===== config.mk =====
export PLATFORM = ihp-sg13g2
export DESIGN_NAME = storage_rr_mem
export DESIGN_NICKNAME = d
export VERILOG_FILES = /design/src/rtl/storage_rr_mem.sv
export SDC_FILE = /design/constraint.sdc
export NUM_CORES = 2
export LEC_CHECK = 0
export BUFFER_PORTS_ARGS = -buffer_cell sg13g2_buf_4
export CORE_UTILIZATION = 65
export CTS_CLUSTER_SIZE = 8
export DETAILED_ROUTE_END_ITERATION = 8
export PLACE_DENSITY = 0.85
export SLEW_MARGIN = 20
export SYNTH_ARGS = -nofsm -noshare
export SYNTH_HDL_FRONTEND = slang
export SYNTH_SLANG_ARGS = --single-unit

===== constraint.sdc =====
create_clock -name clk -period 8.4 [get_ports clk]
set_input_delay 2.52 -clock clk [delete_from_list [all_inputs] [get_ports clk]]
set_output_delay 2.52 -clock clk [all_outputs]
set_load 0.03 [all_outputs]

===== src/rtl/storage_rr_mem.sv =====
// ---------------------------------------------------------------------------
// storage_rr_mem
//   Single-write, multi-read row memory. Read channels are arbitrated
//   round-robin: at most one channel is granted per cycle. After every reset
//   the array is zero-filled before any traffic is accepted.
//
// Ports
//   clk           clock; all state changes on the rising edge
//   rst           asynchronous reset, active-low
//   readAddrs     packed per-channel row addresses; channel i is at
//                 [i*READ_ADDR_SIZE +: READ_ADDR_SIZE]
//   readReqs      per-channel read request, held until granted
//   readfin       one-hot grant, combinational, same cycle as the request
//   readValid     one-hot, registered copy of readfin; owner of poolReadData
//   poolReadData  registered read data
//   writeAddr     write row address
//   writeData     write data
//   writeMask     byte enables; bit b covers byte b
//   writeEn       write strobe
//   ready         high once the zero-fill has finished
//
// States
//   ST_INIT | zero-fill one row per cycle; reads and writes are dropped
//   ST_RUN  | normal operation: arbitrated reads, masked writes
// ---------------------------------------------------------------------------
module storage_rr_mem #(
    parameter int READ_ADDR_SIZE = 6,
    parameter int ROW_WIDTH      = 32,
    parameter int AMT_READER     = 4
) (
    input  logic                                 clk,
    input  logic                                 rst,
    input  logic [READ_ADDR_SIZE*AMT_READER-1:0] readAddrs,
    input  logic [AMT_READER-1:0]                readReqs,
    output logic [AMT_READER-1:0]                readfin,
    output logic [AMT_READER-1:0]                readValid,
    output logic [ROW_WIDTH-1:0]                 poolReadData,
    input  logic [READ_ADDR_SIZE-1:0]            writeAddr,
    input  logic [ROW_WIDTH-1:0]                 writeData,
    input  logic [ROW_WIDTH/8-1:0]               writeMask,
    input  logic                                 writeEn,
    output logic                                 ready
);

    localparam int DEPTH = 1 << READ_ADDR_SIZE;
    localparam int BYTES = ROW_WIDTH / 8;
    localparam int PTR_W = $clog2(AMT_READER);

    typedef enum logic {
        ST_INIT = 1'b0,
        ST_RUN  = 1'b1
    } state_t;

    state_t                      state_q, state_d;
    logic [READ_ADDR_SIZE-1:0]   init_ptr_q, init_ptr_d;
    logic [PTR_W-1:0]            rr_ptr_q, rr_ptr_d;
    logic [AMT_READER-1:0]       valid_q, valid_d;
    logic [ROW_WIDTH-1:0]        rd_data_q, rd_data_d;

    logic [ROW_WIDTH-1:0]        mem_q [DEPTH];

    logic                        mem_we;
    logic [READ_ADDR_SIZE-1:0]   mem_waddr;
    logic [ROW_WIDTH-1:0]        mem_wdata;
    logic [ROW_WIDTH-1:0]        merged_row;
    logic [AMT_READER-1:0]       grant;
    logic                        gnt_found;
    int                          gnt_idx;
    int                          scan_idx;
    logic [READ_ADDR_SIZE-1:0]   rd_addr;

    always_comb begin
        state_d    = state_q;
        init_ptr_d = init_ptr_q;
        rr_ptr_d   = rr_ptr_q;
        valid_d    = '0;
        rd_data_d  = rd_data_q;
        mem_we     = 1'b0;
        mem_waddr  = init_ptr_q;
        mem_wdata  = '0;
        grant      = '0;
        gnt_found  = 1'b0;
        gnt_idx    = 0;
        scan_idx   = 0;
        rd_addr    = '0;

        // Row as it will look after this cycle's masked write; also the
        // bypass value for a same-cycle read of the written row.
        merged_row = mem_q[writeAddr];
        for (int b = 0; b < BYTES; b++) begin
            if (writeMask[b]) begin
                merged_row[b*8 +: 8] = writeData[b*8 +: 8];
            end
        end

        case (state_q)
            ST_INIT: begin
                mem_we     = 1'b1;
                init_ptr_d = init_ptr_q + READ_ADDR_SIZE'(1);
                if (init_ptr_q == READ_ADDR_SIZE'(DEPTH - 1)) begin
                    state_d = ST_RUN;
                end
            end

            ST_RUN: begin
                // First requester at or after rr_ptr_q, wrapping round.
                for (int k = 0; k < AMT_READER; k++) begin
                    scan_idx = (int'(rr_ptr_q) + k) % AMT_READER;
                    if (!gnt_found && readReqs[scan_idx]) begin
                        gnt_found = 1'b1;
                        gnt_idx   = scan_idx;
                    end
                end

                if (writeEn) begin
                    mem_we    = 1'b1;
                    mem_waddr = writeAddr;
                    mem_wdata = merged_row;
                end

                if (gnt_found) begin
                    grant[gnt_idx] = 1'b1;
                    valid_d        = grant;
                    rr_ptr_d       = PTR_W'((gnt_idx + 1) % AMT_READER);
                    rd_addr        = readAddrs[gnt_idx*READ_ADDR_SIZE +: READ_ADDR_SIZE];
                    if (writeEn && (rd_addr == writeAddr)) begin
                        rd_data_d = merged_row;
                    end else begin
                        rd_data_d = mem_q[rd_addr];
                    end
                end
            end

            default: begin
                state_d = ST_INIT;
            end
        endcase
    end

    always_ff @(posedge clk or negedge rst) begin
        if (!rst) begin
            state_q    <= ST_INIT;
            init_ptr_q <= '0;
            rr_ptr_q   <= '0;
            valid_q    <= '0;
            rd_data_q  <= '0;
        end else begin
            state_q    <= state_d;
            init_ptr_q <= init_ptr_d;
            rr_ptr_q   <= rr_ptr_d;
            valid_q    <= valid_d;
            rd_data_q  <= rd_data_d;
        end
    end

    // Array contents are defined by the zero-fill, so no reset is needed here.
    always_ff @(posedge clk) begin
        if (mem_we) begin
            mem_q[mem_waddr] <= mem_wdata;
        end
    end

    assign readfin      = grant;
    assign readValid    = valid_q;
    assign poolReadData = rd_data_q;
    assign ready        = (state_q == ST_RUN);

endmodule


===== ihp-sg13g2_excerpts/config.mk =====
# Excerpt of ihp-sg13g2/config.mk
# The design's config.mk overrides what is set with ?=.
export DONT_USE_CELLS += \
sg13g2_lgcp_1 \
sg13g2_sighold \
sg13g2_slgcp_1 \
sg13g2_dfrbp_2
export MIN_ROUTING_LAYER    ?= Metal2
export MAX_ROUTING_LAYER    ?= Metal5

===== ihp-sg13g2_excerpts/tech.lef =====
# Excerpt of ihp-sg13g2/lef/sg13g2_tech.lef
LAYER Metal1
  TYPE ROUTING ;
  DIRECTION HORIZONTAL ;
  PITCH 0.42 ;
  WIDTH 0.16 ;
END Metal1
LAYER Metal2
  TYPE ROUTING ;
  DIRECTION VERTICAL ;
  PITCH 0.48 ;
  WIDTH 0.20 ;
END Metal2
LAYER Metal3
  TYPE ROUTING ;
  DIRECTION HORIZONTAL ;
  PITCH 0.42 ;
  WIDTH 0.20 ;
END Metal3
LAYER Metal4
  TYPE ROUTING ;
  DIRECTION VERTICAL ;
  PITCH 0.48 ;
  WIDTH 0.20 ;
END Metal4
LAYER Metal5
  TYPE ROUTING ;
  DIRECTION HORIZONTAL ;
  PITCH 0.42 ;
  WIDTH 0.20 ;
END Metal5
# Excerpt of ihp-sg13g2/lef/sg13g2_stdcell.lef
SITE CoreSite
  CLASS CORE ;
  SIZE 0.48 BY 3.78 ;
END CoreSite

===== ihp-sg13g2_excerpts/setRC.tcl =====
# Excerpt of ihp-sg13g2/setRC.tcl
# kohm/um and pF/um, for estimates until the routed wires are extracted.
set_layer_rc -layer Metal2 -resistance 2.53519E-03 -capacitance 1.69121E-04
set_layer_rc -layer Metal3 -resistance 1.54329E-03 -capacitance 1.82832E-04
set_layer_rc -layer Metal4 -resistance 6.31424E-04 -capacitance 1.66454E-04
set_layer_rc -layer Metal5 -resistance 6.84051E-04 -capacitance 8.57431E-05
set_wire_rc -signal -resistance 2.07259E-03 -capacitance 1.73072E-04
set_wire_rc -clock -resistance 2.48603E-03 -capacitance 1.44812E-04

===== ihp-sg13g2_excerpts/cells.lib =====
/* An excerpt, not the whole library; the values are those that the flow read. It holds, for a
   selection of cell families, the type with the most instances after synthesis. It also covers part
   of the worst setup path after layout. Some of that path's arcs have their delay table, with only
   the index points near the path's slews and loads. Of an arc's conditions, only those that set its
   delay on the path are kept. Other cells, attributes and tables are omitted. */
/* ihp-sg13g2/lib/sg13g2_stdcell_typ_1p20V_25C.lib */
library (sg13g2_stdcell_typ_1p20V_25C) {
  delay_model : table_lookup;
  capacitive_load_unit (1,pf);
  leakage_power_unit : "1pW";
  time_unit : "1ns";
  voltage_unit : "1V";
  nom_temperature : 25;
  nom_voltage : 1.2;
  operating_conditions (sg13g2_stdcell_typ_1p20V_25C) {
    process : 1;
    temperature : 25;
    voltage : 1.2;
  }
  lu_table_template (TIMING_DELAY_7x7ds1) {
    variable_1 : input_net_transition;
    variable_2 : total_output_net_capacitance;
  }
  cell (sg13g2_a21oi_1) {
    area : 9.072;
    pin (Y) {
      direction : "output";
      function : "!((A1*A2)+B1)";
      max_capacitance : 0.3;
      timing () {
        related_pin : "B1";
        timing_sense : negative_unate;
        timing_type : combinational;
        when : "(A1 * !A2)";
        cell_fall (TIMING_DELAY_7x7ds1) {
          index_1 ("0.174, 0.3294, 0.6408");
          index_2 ("0.001, 0.0234, 0.039");
          values ( \
            "0.0556424, 0.155019, 0.199287", \
            "0.0705636, 0.206756, 0.263456", \
            "0.0902977, 0.282609, 0.35997" \
          );
        }
      }
    }
    pin (A1) {
      direction : "input";
      capacitance : 0.00301392;
      rise_capacitance : 0.00298592;
      fall_capacitance : 0.00304192;
    }
    pin (A2) {
      direction : "input";
      capacitance : 0.00304949;
      rise_capacitance : 0.00309582;
      fall_capacitance : 0.00300316;
    }
    pin (B1) {
      direction : "input";
      capacitance : 0.00287829;
      rise_capacitance : 0.0029488;
      fall_capacitance : 0.00280779;
    }
  }
  cell (sg13g2_a221oi_1) {
    area : 14.5152;
    pin (Y) {
      direction : "output";
      function : "!((A1*A2)+(B1*B2)+C1)";
      max_capacitance : 0.3;
      timing () {
        related_pin : "B1";
        timing_sense : negative_unate;
        timing_type : combinational;
        when : "(A1 * !A2 * B2 * !C1)";
        cell_rise (TIMING_DELAY_7x7ds1) {
          index_1 ("0.0186, 0.0966");
          index_2 ("0.001, 0.0234");
          values ( \
            "0.0954356, 0.296232", \
            "0.122105, 0.32595" \
          );
        }
      }
    }
    pin (A1) {
      direction : "input";
      capacitance : 0.00296655;
      rise_capacitance : 0.00294125;
      fall_capacitance : 0.00299185;
    }
    pin (A2) {
      direction : "input";
      capacitance : 0.00300247;
      rise_capacitance : 0.00305076;
      fall_capacitance : 0.00295419;
    }
    pin (B1) {
      direction : "input";
      capacitance : 0.00292453;
      rise_capacitance : 0.00291621;
      fall_capacitance : 0.00293285;
    }
    pin (B2) {
      direction : "input";
      capacitance : 0.00302059;
      rise_capacitance : 0.00308525;
      fall_capacitance : 0.00295594;
    }
    pin (C1) {
      direction : "input";
      capacitance : 0.0028559;
      rise_capacitance : 0.00293337;
      fall_capacitance : 0.00277843;
    }
  }
  cell (sg13g2_buf_1) {
    area : 7.2576;
    pin (X) {
      direction : "output";
      function : "A";
      max_capacitance : 0.3;
      timing () {
        related_pin : "A";
        timing_sense : positive_unate;
        timing_type : combinational;
        cell_fall (TIMING_DELAY_7x7ds1) {
          index_1 ("0.0186, 0.0966, 0.174");
          index_2 ("0.039, 0.0648, 0.108");
          values ( \
            "0.142774, 0.200168, 0.296146", \
            "0.177085, 0.234525, 0.330515", \
            "0.198522, 0.256115, 0.352066" \
          );
        }
      }
    }
    pin (A) {
      direction : "input";
      capacitance : 0.00226339;
      rise_capacitance : 0.00229273;
      fall_capacitance : 0.00223405;
    }
  }
  cell (sg13g2_buf_2) {
    area : 9.072;
    cell_leakage_power : 181.545;
    pin (X) {
      direction : "output";
      function : "A";
      max_capacitance : 0.6;
    }
    pin (A) {
      direction : "input";
      capacitance : 0.00261926;
      rise_capacitance : 0.002663;
      fall_capacitance : 0.00257552;
    }
  }
  cell (sg13g2_buf_4) {
    area : 14.5152;
    pin (X) {
      direction : "output";
      function : "A";
      max_capacitance : 1.2;
      timing () {
        related_pin : "A";
        timing_sense : positive_unate;
        timing_type : combinational;
        cell_rise (TIMING_DELAY_7x7ds1) {
          index_1 ("0.174, 0.3294, 0.6408");
          index_2 ("0.001, 0.0936");
          values ( \
            "0.142069, 0.221334", \
            "0.186016, 0.270647", \
            "0.250398, 0.343617" \
          );
        }
        cell_fall (TIMING_DELAY_7x7ds1) {
          index_1 ("0.0186, 0.0966");
          index_2 ("0.001, 0.0936, 0.156");
          values ( \
            "0.0624446, 0.126646, 0.162059", \
            "0.0998451, 0.165055, 0.200625" \
          );
        }
      }
    }
    pin (A) {
      direction : "input";
      capacitance : 0.00370215;
      rise_capacitance : 0.0038592;
      fall_capacitance : 0.00354511;
    }
  }
  cell (sg13g2_dfrbpq_1) {
    area : 48.9888;
    cell_leakage_power : 510.516;
    pin (Q) {
      direction : "output";
      function : "IQ";
      max_capacitance : 0.3;
    }
    pin (CLK) {
      direction : "input";
      capacitance : 0.00276968;
      rise_capacitance : 0.00296935;
      fall_capacitance : 0.00253673;
    }
    pin (D) {
      direction : "input";
      capacitance : 0.00141962;
      rise_capacitance : 0.00140953;
      fall_capacitance : 0.00142972;
    }
    pin (RESET_B) {
      direction : "input";
      capacitance : 0.00508666;
      rise_capacitance : 0.00509659;
      fall_capacitance : 0.00507838;
    }
    ff (IQ,IQN) {
      clear : "RESET_B'";
      clocked_on : "CLK";
      next_state : "D";
    }
  }
  cell (sg13g2_mux2_1) {
    area : 18.144;
    cell_leakage_power : 246.339;
    pin (X) {
      direction : "output";
      function : "(!S*A0)+(S*A1)";
      max_capacitance : 0.3;
    }
    pin (A0) {
      direction : "input";
      capacitance : 0.00278055;
      rise_capacitance : 0.00282301;
      fall_capacitance : 0.00273808;
    }
    pin (A1) {
      direction : "input";
      capacitance : 0.00288461;
      rise_capacitance : 0.0029269;
      fall_capacitance : 0.00284232;
    }
    pin (S) {
      direction : "input";
      capacitance : 0.00505031;
      rise_capacitance : 0.00509659;
      fall_capacitance : 0.00500403;
    }
  }
  cell (sg13g2_nor2b_2) {
    area : 12.7008;
    pin (Y) {
      direction : "output";
      function : "!(A+!B_N)";
      max_capacitance : 0.6;
      timing () {
        related_pin : "B_N";
        timing_sense : positive_unate;
        timing_type : combinational;
        cell_fall (TIMING_DELAY_7x7ds1) {
          index_1 ("0.0186, 0.0966");
          index_2 ("0.001, 0.0468");
          values ( \
            "0.0700496, 0.129777", \
            "0.10684, 0.167617" \
          );
        }
      }
    }
    pin (A) {
      direction : "input";
      capacitance : 0.00567165;
      rise_capacitance : 0.00582798;
      fall_capacitance : 0.00551533;
    }
    pin (B_N) {
      direction : "input";
      capacitance : 0.00268047;
      rise_capacitance : 0.00272502;
      fall_capacitance : 0.00263592;
    }
  }
  cell (sg13g2_nor3_1) {
    area : 9.072;
    pin (Y) {
      direction : "output";
      function : "!(A+B+C)";
      max_capacitance : 0.3;
      timing () {
        related_pin : "C";
        timing_sense : negative_unate;
        timing_type : combinational;
        cell_rise (TIMING_DELAY_7x7ds1) {
          index_1 ("0.0966, 0.174");
          index_2 ("0.001, 0.0234, 0.039");
          values ( \
            "0.079928, 0.28532, 0.42247", \
            "0.0963977, 0.315647, 0.452484" \
          );
        }
      }
    }
    pin (A) {
      direction : "input";
      capacitance : 0.00301098;
      rise_capacitance : 0.00297013;
      fall_capacitance : 0.00305182;
    }
    pin (B) {
      direction : "input";
      capacitance : 0.00302226;
      rise_capacitance : 0.00301265;
      fall_capacitance : 0.00303188;
    }
    pin (C) {
      direction : "input";
      capacitance : 0.00289876;
      rise_capacitance : 0.00297618;
      fall_capacitance : 0.00282134;
    }
  }
}

Word level (Yosys, flattened, before mapping):

Memories as Yosys holds them, arrays and structs flattened. A register that Yosys moved wholly into a read port is not among the register bits.
Cells that the tools add are included.

* add/subtract/negate cells: 5
* multiply operators: 1
* div/mod/pow operators: 0
* magnitude comparators: 6
* equality and inequality tests: 1
* shifts and indexed selects: 1
* mux-type cells: 42
* bitwise operators: 4
* reduce and logical (&&, ||, !) cells: 12

Operators with widths (number)
* $mux W32: 6
* $ge A32 B1 Y1 const B: 1
* $lt A32 B4 Y1 const B: 1
* $mul A32 B3 Y31 const B: 1
* $mux W8: 4
* $shiftx A24 B32 Y6: 1
* $mux W1: 21
* $lt A3 B4 Y1 const B: 3
* $mux W6: 2
* $bmux W1 S2: 4
* $mux W4: 2
* $add A2 B2 Y2 const B: 3
* $add A6 B1 Y6 const B: 1
* $eq A6 B6 Y1 const B: 1
* $reduce_or A2 Y1: 3
* $logic_and A1 B1 Y1: 4
* $logic_not A1 Y1: 4
* $and A1 B1 Y1 const A: 3
* $lt A2 B3 Y1 const B: 1
* $add A2 B1 Y2 const B: 1
* $demux W1 S2: 1
* $mux W2: 1
* $pmux W1 S2: 1
* $reduce_and A2 Y1: 1
* $not A1 Y1: 1

* register bits: 13
* latch bits: 0
* memory bits (writable): 2048
* memory bits (read-only): 0
* bits of input ports: 73
* output and inout bits: 41
* logic and storage cells: 77
* memories: 1

Memory list
* mem_q: words 64, bits a word 32, rd ports 2, clocked after Yosys merged registers in 1, write ports 1, RTL line 60 `logic [ROW_WIDTH-1:0] mem_q [DEPTH];`

Longest topological paths before layout:

* word-level depth: 23
* gate-level depth with buffers: 17
* depth with buffers taken out: 10

Worst setup path after synthesis:

Ideal clock, no wire load.

* kind: input to output
* start point: input port readReqs[0]
* end point: output port readfin[1]
* data arrival time: 3.423 ns
* data required time: 5.880 ns
* path slack: 2.457 ns
* cell stages on the path: 7
* buffers on the path: 3
* cells stage by stage: buf_8 -> nor2b_2 -> or3_1 -> a21o_1 -> buf_4 -> buf_16 -> nor3_1

* longest elaborated chain between the ends: 22
* elaborated cells between the ends (all ways): 37
* those cells by class: order compare (2); mux (28); reduce/logical (7)

RTL lines
* start, declared: RTL line 34 `input logic [AMT_READER-1:0] readReqs,`
* $bmux W1 S2: RTL line 109 `if (!gnt_found && readReqs[scan_idx]) begin`
* $mux W1 (implied by the code): RTL line 109
* $mux W1: RTL line 109
* $mux W1: RTL line 96 `case (state_q)`
* $logic_not A1 Y1: RTL line 109
* $logic_and A1 B1 Y1: RTL line 109
* $mux W1: RTL line 109
* $mux W1: RTL line 96
* [6 not listed]
* $mux W32: RTL line 109
* $mux W32: RTL line 96
* $ge A32 B1 Y1 (implied by the code) / $lt A32 B4 Y1 (equally long branches): RTL line 122 `grant[gnt_idx] = 1'b1;`
* $logic_and A1 B1 Y1 (implied by the code): RTL line 122
* $mux W1 (implied by the code): RTL line 122
* $demux W1 S2: RTL line 122
* $mux W4 *: RTL line 121 `if (gnt_found) begin`
* $mux W4 *: RTL line 96
* end, declared: RTL line 35 `output logic [AMT_READER-1:0] readfin,`

Mark *: on every way between the ends. The rest lies on a longest branch, timed or not. The select of a mux whose other input is x is not followed.

Final worst setup path:

* start point: input port readReqs[2]
* end point: output port readfin[1]

Same word-level chain as after synthesis.

Use of the excerpt's cells after synthesis:

Cells by type
* dfrbpq_1: number 2093, area of all instances 102533.6 um^2
* mux2_1: number 2089, area of all instances 37902.8 um^2
* buf_2: number 465, area of all instances 4218.5 um^2
* buf_1: number 261, area of all instances 1894.2 um^2
* buf_4: number 188, area of all instances 2728.9 um^2
* a21oi_1: number 51, area of all instances 462.7 um^2
* nor3_1: number 34, area of all instances 308.4 um^2
* a221oi_1: number 21, area of all instances 304.8 um^2
* nor2b_2: number 2, area of all instances 25.4 um^2
* other types (26): number 2386, area of all instances 55341.1 um^2
* total: number 7590, area of all instances 205720.3 um^2

Worst setup path after layout, arc by arc:

Loads are pin plus wire capacitance. Wire resistance can move a delay away from a plain table lookup.

* kind: input to output
* arrival at the input port: 2.5200 ns

Arcs
* buf_4: timing arc A->X, transitions fall->fall, wire delay to the input 0.0001 ns, slew at the input 0.0001 ns, fanout 4, load 0.0153 pF, cell delay 0.0634 ns
* nor2b_2: timing arc B_N->Y, transitions fall->fall, wire delay to the input 0.0001 ns, slew at the input 0.0255 ns, fanout 2, load 0.0080 pF, cell delay 0.0824 ns
* a221oi_1: timing arc B1->Y, transitions fall->rise, wire delay to the input 0.0000 ns, slew at the input 0.0298 ns, fanout 2, load 0.0095 pF, cell delay 0.1753 ns
* a21oi_1: timing arc B1->Y, transitions rise->fall, wire delay to the input 0.0001 ns, slew at the input 0.1808 ns, fanout 2, load 0.0126 pF, cell delay 0.1083 ns
* buf_1: timing arc A->X, transitions fall->fall, wire delay to the input 0.0002 ns, slew at the input 0.0915 ns, fanout 8, load 0.0545 pF, cell delay 0.2088 ns
* nor3_1: timing arc C->Y, transitions fall->rise, wire delay to the input 0.0006 ns, slew at the input 0.1729 ns, fanout 2, load 0.0136 pF, cell delay 0.2193 ns
* buf_4: timing arc A->X, transitions rise->rise, wire delay to the input 0.0002 ns, slew at the input 0.2143 ns, fanout 1, load 0.0332 pF, cell delay 0.1813 ns

* data arrival time: 3.5606 ns
* data required time: 5.8800 ns
* path slack: 2.3194 ns

==> summary.md <==
### Critical path
• critical path peak fanout: 8
• required time at the endpoint of the critical path: 5.88 ns
• delay contributed by the slowest stage of the critical path: 0.22 ns
• critical path launch point: readReqs[2]
• Worst Setup End Kind: output port
• cell repeated most along the worst path: sg13g2_buf_4
• CP cell instances: buf_4 -> nor2b_2 -> a221oi_1 -> a21oi_1 -> buf_1 -> nor3_1 -> buf_4
• type of the worst setup path: primary input to output port
• CP max-delay cell: sg13g2_nor3_1
• RR Startpoint: ready
• Crit path arrival time: 3.56 ns
• nature of the critical path startpoint: primary input

### Power
• sw power: 4.31 mW
• Peak supply drop: 3.54 mV
• Tot Pwr: 25.3 mW
• Static Leak: 6630 nW
• switching power as a share of total power: 17.0%
• Clk network pwr share: 37.6%
• sequential group share of total power: 53.7%
• Pint: 21.0 mW
• Power per Cell Area: 107 nW/um2
• combinational group share of total power: 8.7%

### Clock network
• hold bufs inserted after CTS: 0
• Clock Sink Count: 2093
• cell at the root of the clock tree: sg13g2_buf_16
• number of buffers added by the clock tree synthesis step: 343
• buffer levels on the longest clock path: 4
• clock latency of the later-clocked register in the worst-skew pair: 0.47 ns
• total of cells resized after clock tree synthesis: 0
• clock input transition at the sequential cells of the worst setup and hold paths: 0.02 ns
• clock tree from TritonCTS: done
• number of H-tree levels: 6
• setup repair bufs after CTS: 0

### Timing
• setup slack of the critical path after layout: 2.32 ns
• Tightest Pin Transition: 1.57 ns
• final-report max-slew violation count: 0
• worst clock skew on the final layout: 0.0140 ns
• number of max-fanout violations in the final report: 1
• portion of the clock cycle consumed by the worst path in the final layout: 72.4%
• setup TNS: 0 ns
• final-report hold violation count: 0
• max_slew headroom: 37.5%
• achievable frequency: 164 MHz
• setup repair after global routing missed its margin: false
• final critical path time including I/O delays and setup: 6.08 ns
• Setup violations, final: 0

### Place
• count of input and output buffers: 113
• number of placed cells counting well taps: 9920
• post-placement setup slack: 2.02 ns
• Post-DP HPWL: 406 mm
• Final GP Congestion: 0.545

### Global routing
• total congestion overflow: 0
• initial antenna violation count: 4
• total routing resource utilization after global routing: 19.2%
• maximum number of pins on one net before global-route repair: 17
• global-route wire length before repair: 756 mm
• via count of the first global-routing pass: 78137

### Detailed routing
• First-pass DRT Iterations: 5
• number of vias per cell after detailed routing: 7.67
• routed len/inst: 53.5 um
• Remaining DRCs: 0
• initial detailed-routing violation count: 7350
• post-route ant nets: 0
• vias post-DR: 78862
• wirelength, routed: 550 mm

### Run status
• violations in the final reports: max-fanout violations
• run status: finished with violations

### Cells and area
• share of final-layout standard cells stronger than drive strength 1: 5.14%
• Final Net Count: 10338
• post-route insts no fill: 10284
• Layout Area Growth over Synthesis: 15.2%

### Floorplan
• effective utilization at floorplan: 65.4%
• Tapcells: 0
• num ports: 114
• die height: 598 um
• num rows: 148
• horizontal die dimension: 598 um
• placeable core area: 314000 um2
• area of the die: 357000 um2

### Logic synthesis
• total of warnings raised by yosys: 1
• Synth Area per Inst: 27.1 um2
• leading cell type by number of instances after synthesis: sg13g2_dfrbpq_1
• post-synthesis register bit count: 2093
• commonest cells in the netlist: 2093 x sg13g2_dfrbpq_1, 2089 x sg13g2_mux2_1, 1152 x sg13g2_mux4_1
• post-synthesis cell type with the largest combined area: sg13g2_dfrbpq_1
• ranking of synthesized cells by area: sg13g2_dfrbpq_1 50%, sg13g2_mux4_1 21%, sg13g2_mux2_1 18%, sg13g2_buf_2 2.1%, sg13g2_buf_4 1.3%
• netlist area before placement: 206000 um2
• share of Yosys cell area claimed by the top area cell type: 49.8%
• post-synthesis instance total: 7590
• Primary FF master, synth: sg13g2_dfrbpq_1
• sequential area share after synthesis: 49.8%
• Netlist cell types: 35

### Min path
• class of the most critical hold timing path: flip-flop to flip-flop
• worst min-delay path startpoint: init_ptr_q[4]

### Run
• count of max-cap constraint violations: 0

-- power groups by stage --
stage / Combinational, mW / Sequential [mW] / Clock, mW
final: 2.20 / 13.6 / 9.50
after global routing: 2.25 / 13.6 / 9.75
after CTS: 2.13 / 13.6 / 9.38
after detailed placement: 2.12 / 13.7 / 0
after global placement: 2.11 / 13.7 / 0
after floorplan: 1.63 / 13.7 / 0
-- worst max-delay path: cells and delay by family --
family	cells	cell delay, ns
buffers and inverters	3	0.45
and+or+nand+nor	2	0.30
AOI/OAI and AO/OA	2	0.29
-- flip-flops by register name, summed over array words and instances, names as in the netlist --
name	cells
readValid	4
rr_ptr_q	2
mem_q	2048
poolReadData	32
init_ptr_q	6
ready	1
-- layer usage --
layer | routed length [um] | vias to the layer above | GRT usage (%)
Metal5 | 4760 | - | 0.320
Metal4 | 47200 | 291 | 2.47
Metal3 | 253000 | 4472 | 32.2
Metal2 | 245000 | 38992 | 42.8
Metal1 | - | 35107 | -
-- per-stage QoR --
stage	hold WS, ns	instance area (um2)	util [%]
CTS	0.301	237000	75.4
global route	0.318	237000	75.4
global placement	0.282	221000	70.2
finish	0.309	237000	75.4
floorplan	0.268	221000	-
detailed placement	0.285	221000	70.2
-- cell type report --
| cell class | instances | area [um2] |
|---|---|---|
| timing repair buffer | 1234 | 9870 |
| fill | 11115 | 77400 |
| sequential | 2093 | 103000 |
| antenna | 2 | 10.9 |
| inverter | 76 | 414 |
| tie | 2048 | 14900 |
| clock buffer | 362 | 16400 |
| multi-input combinational | 4469 | 93000 |
-- cells by family (layout without fill, tap and decap cells) --
| kind of cell | after synthesis | after routing | share of synthesized area (%) |
|---|---|---|---|
| buf+inv | 1027 | 1672 | 4.95 |
| mux | 3241 | 3241 | 39.8 |
| flops | 2093 | 2093 | 49.8 |
| xor+xnor | 12 | 12 | 0.0847 |
| other cells | 1 | 2050 | 0.00353 |
| simple gates | 840 | 840 | 3.52 |
| compound gates | 376 | 376 | 1.84 |
-- cell usage in the layout, fill, tap and decap left out, drive strengths merged, types with 14 or more instances in the layout --
cell type	count
tiehi	2048
or3	14
a21o	19
nor3	34
nand2b	60
and2	14
nor2	122
a221oi	21
buf	1596
a21oi	54
o21ai	187
nor2b	21
nand3	143
a22oi	95
nand2	276
nor4	26
dfrbpq	2093
nand4	41
mux4	1152
or2	68
inv	76
mux2	2089
-- worst paths after layout --
path	end	slack, ns	depth (start not counted)
worst max-delay path	readfin[1]	2.32	7
worst min register to register	init_ptr_q[4]	0.31	1
max in group asynchronous	poolReadData[0]	4.82	4
worst min-delay path	init_ptr_q[4]	0.31	1
worst max register to register	mem_q[8][1]	4.21	9
min in group asynchronous	poolReadData[4]	2.34	1
No activity file was read; power rests on OpenSTA's default activity.
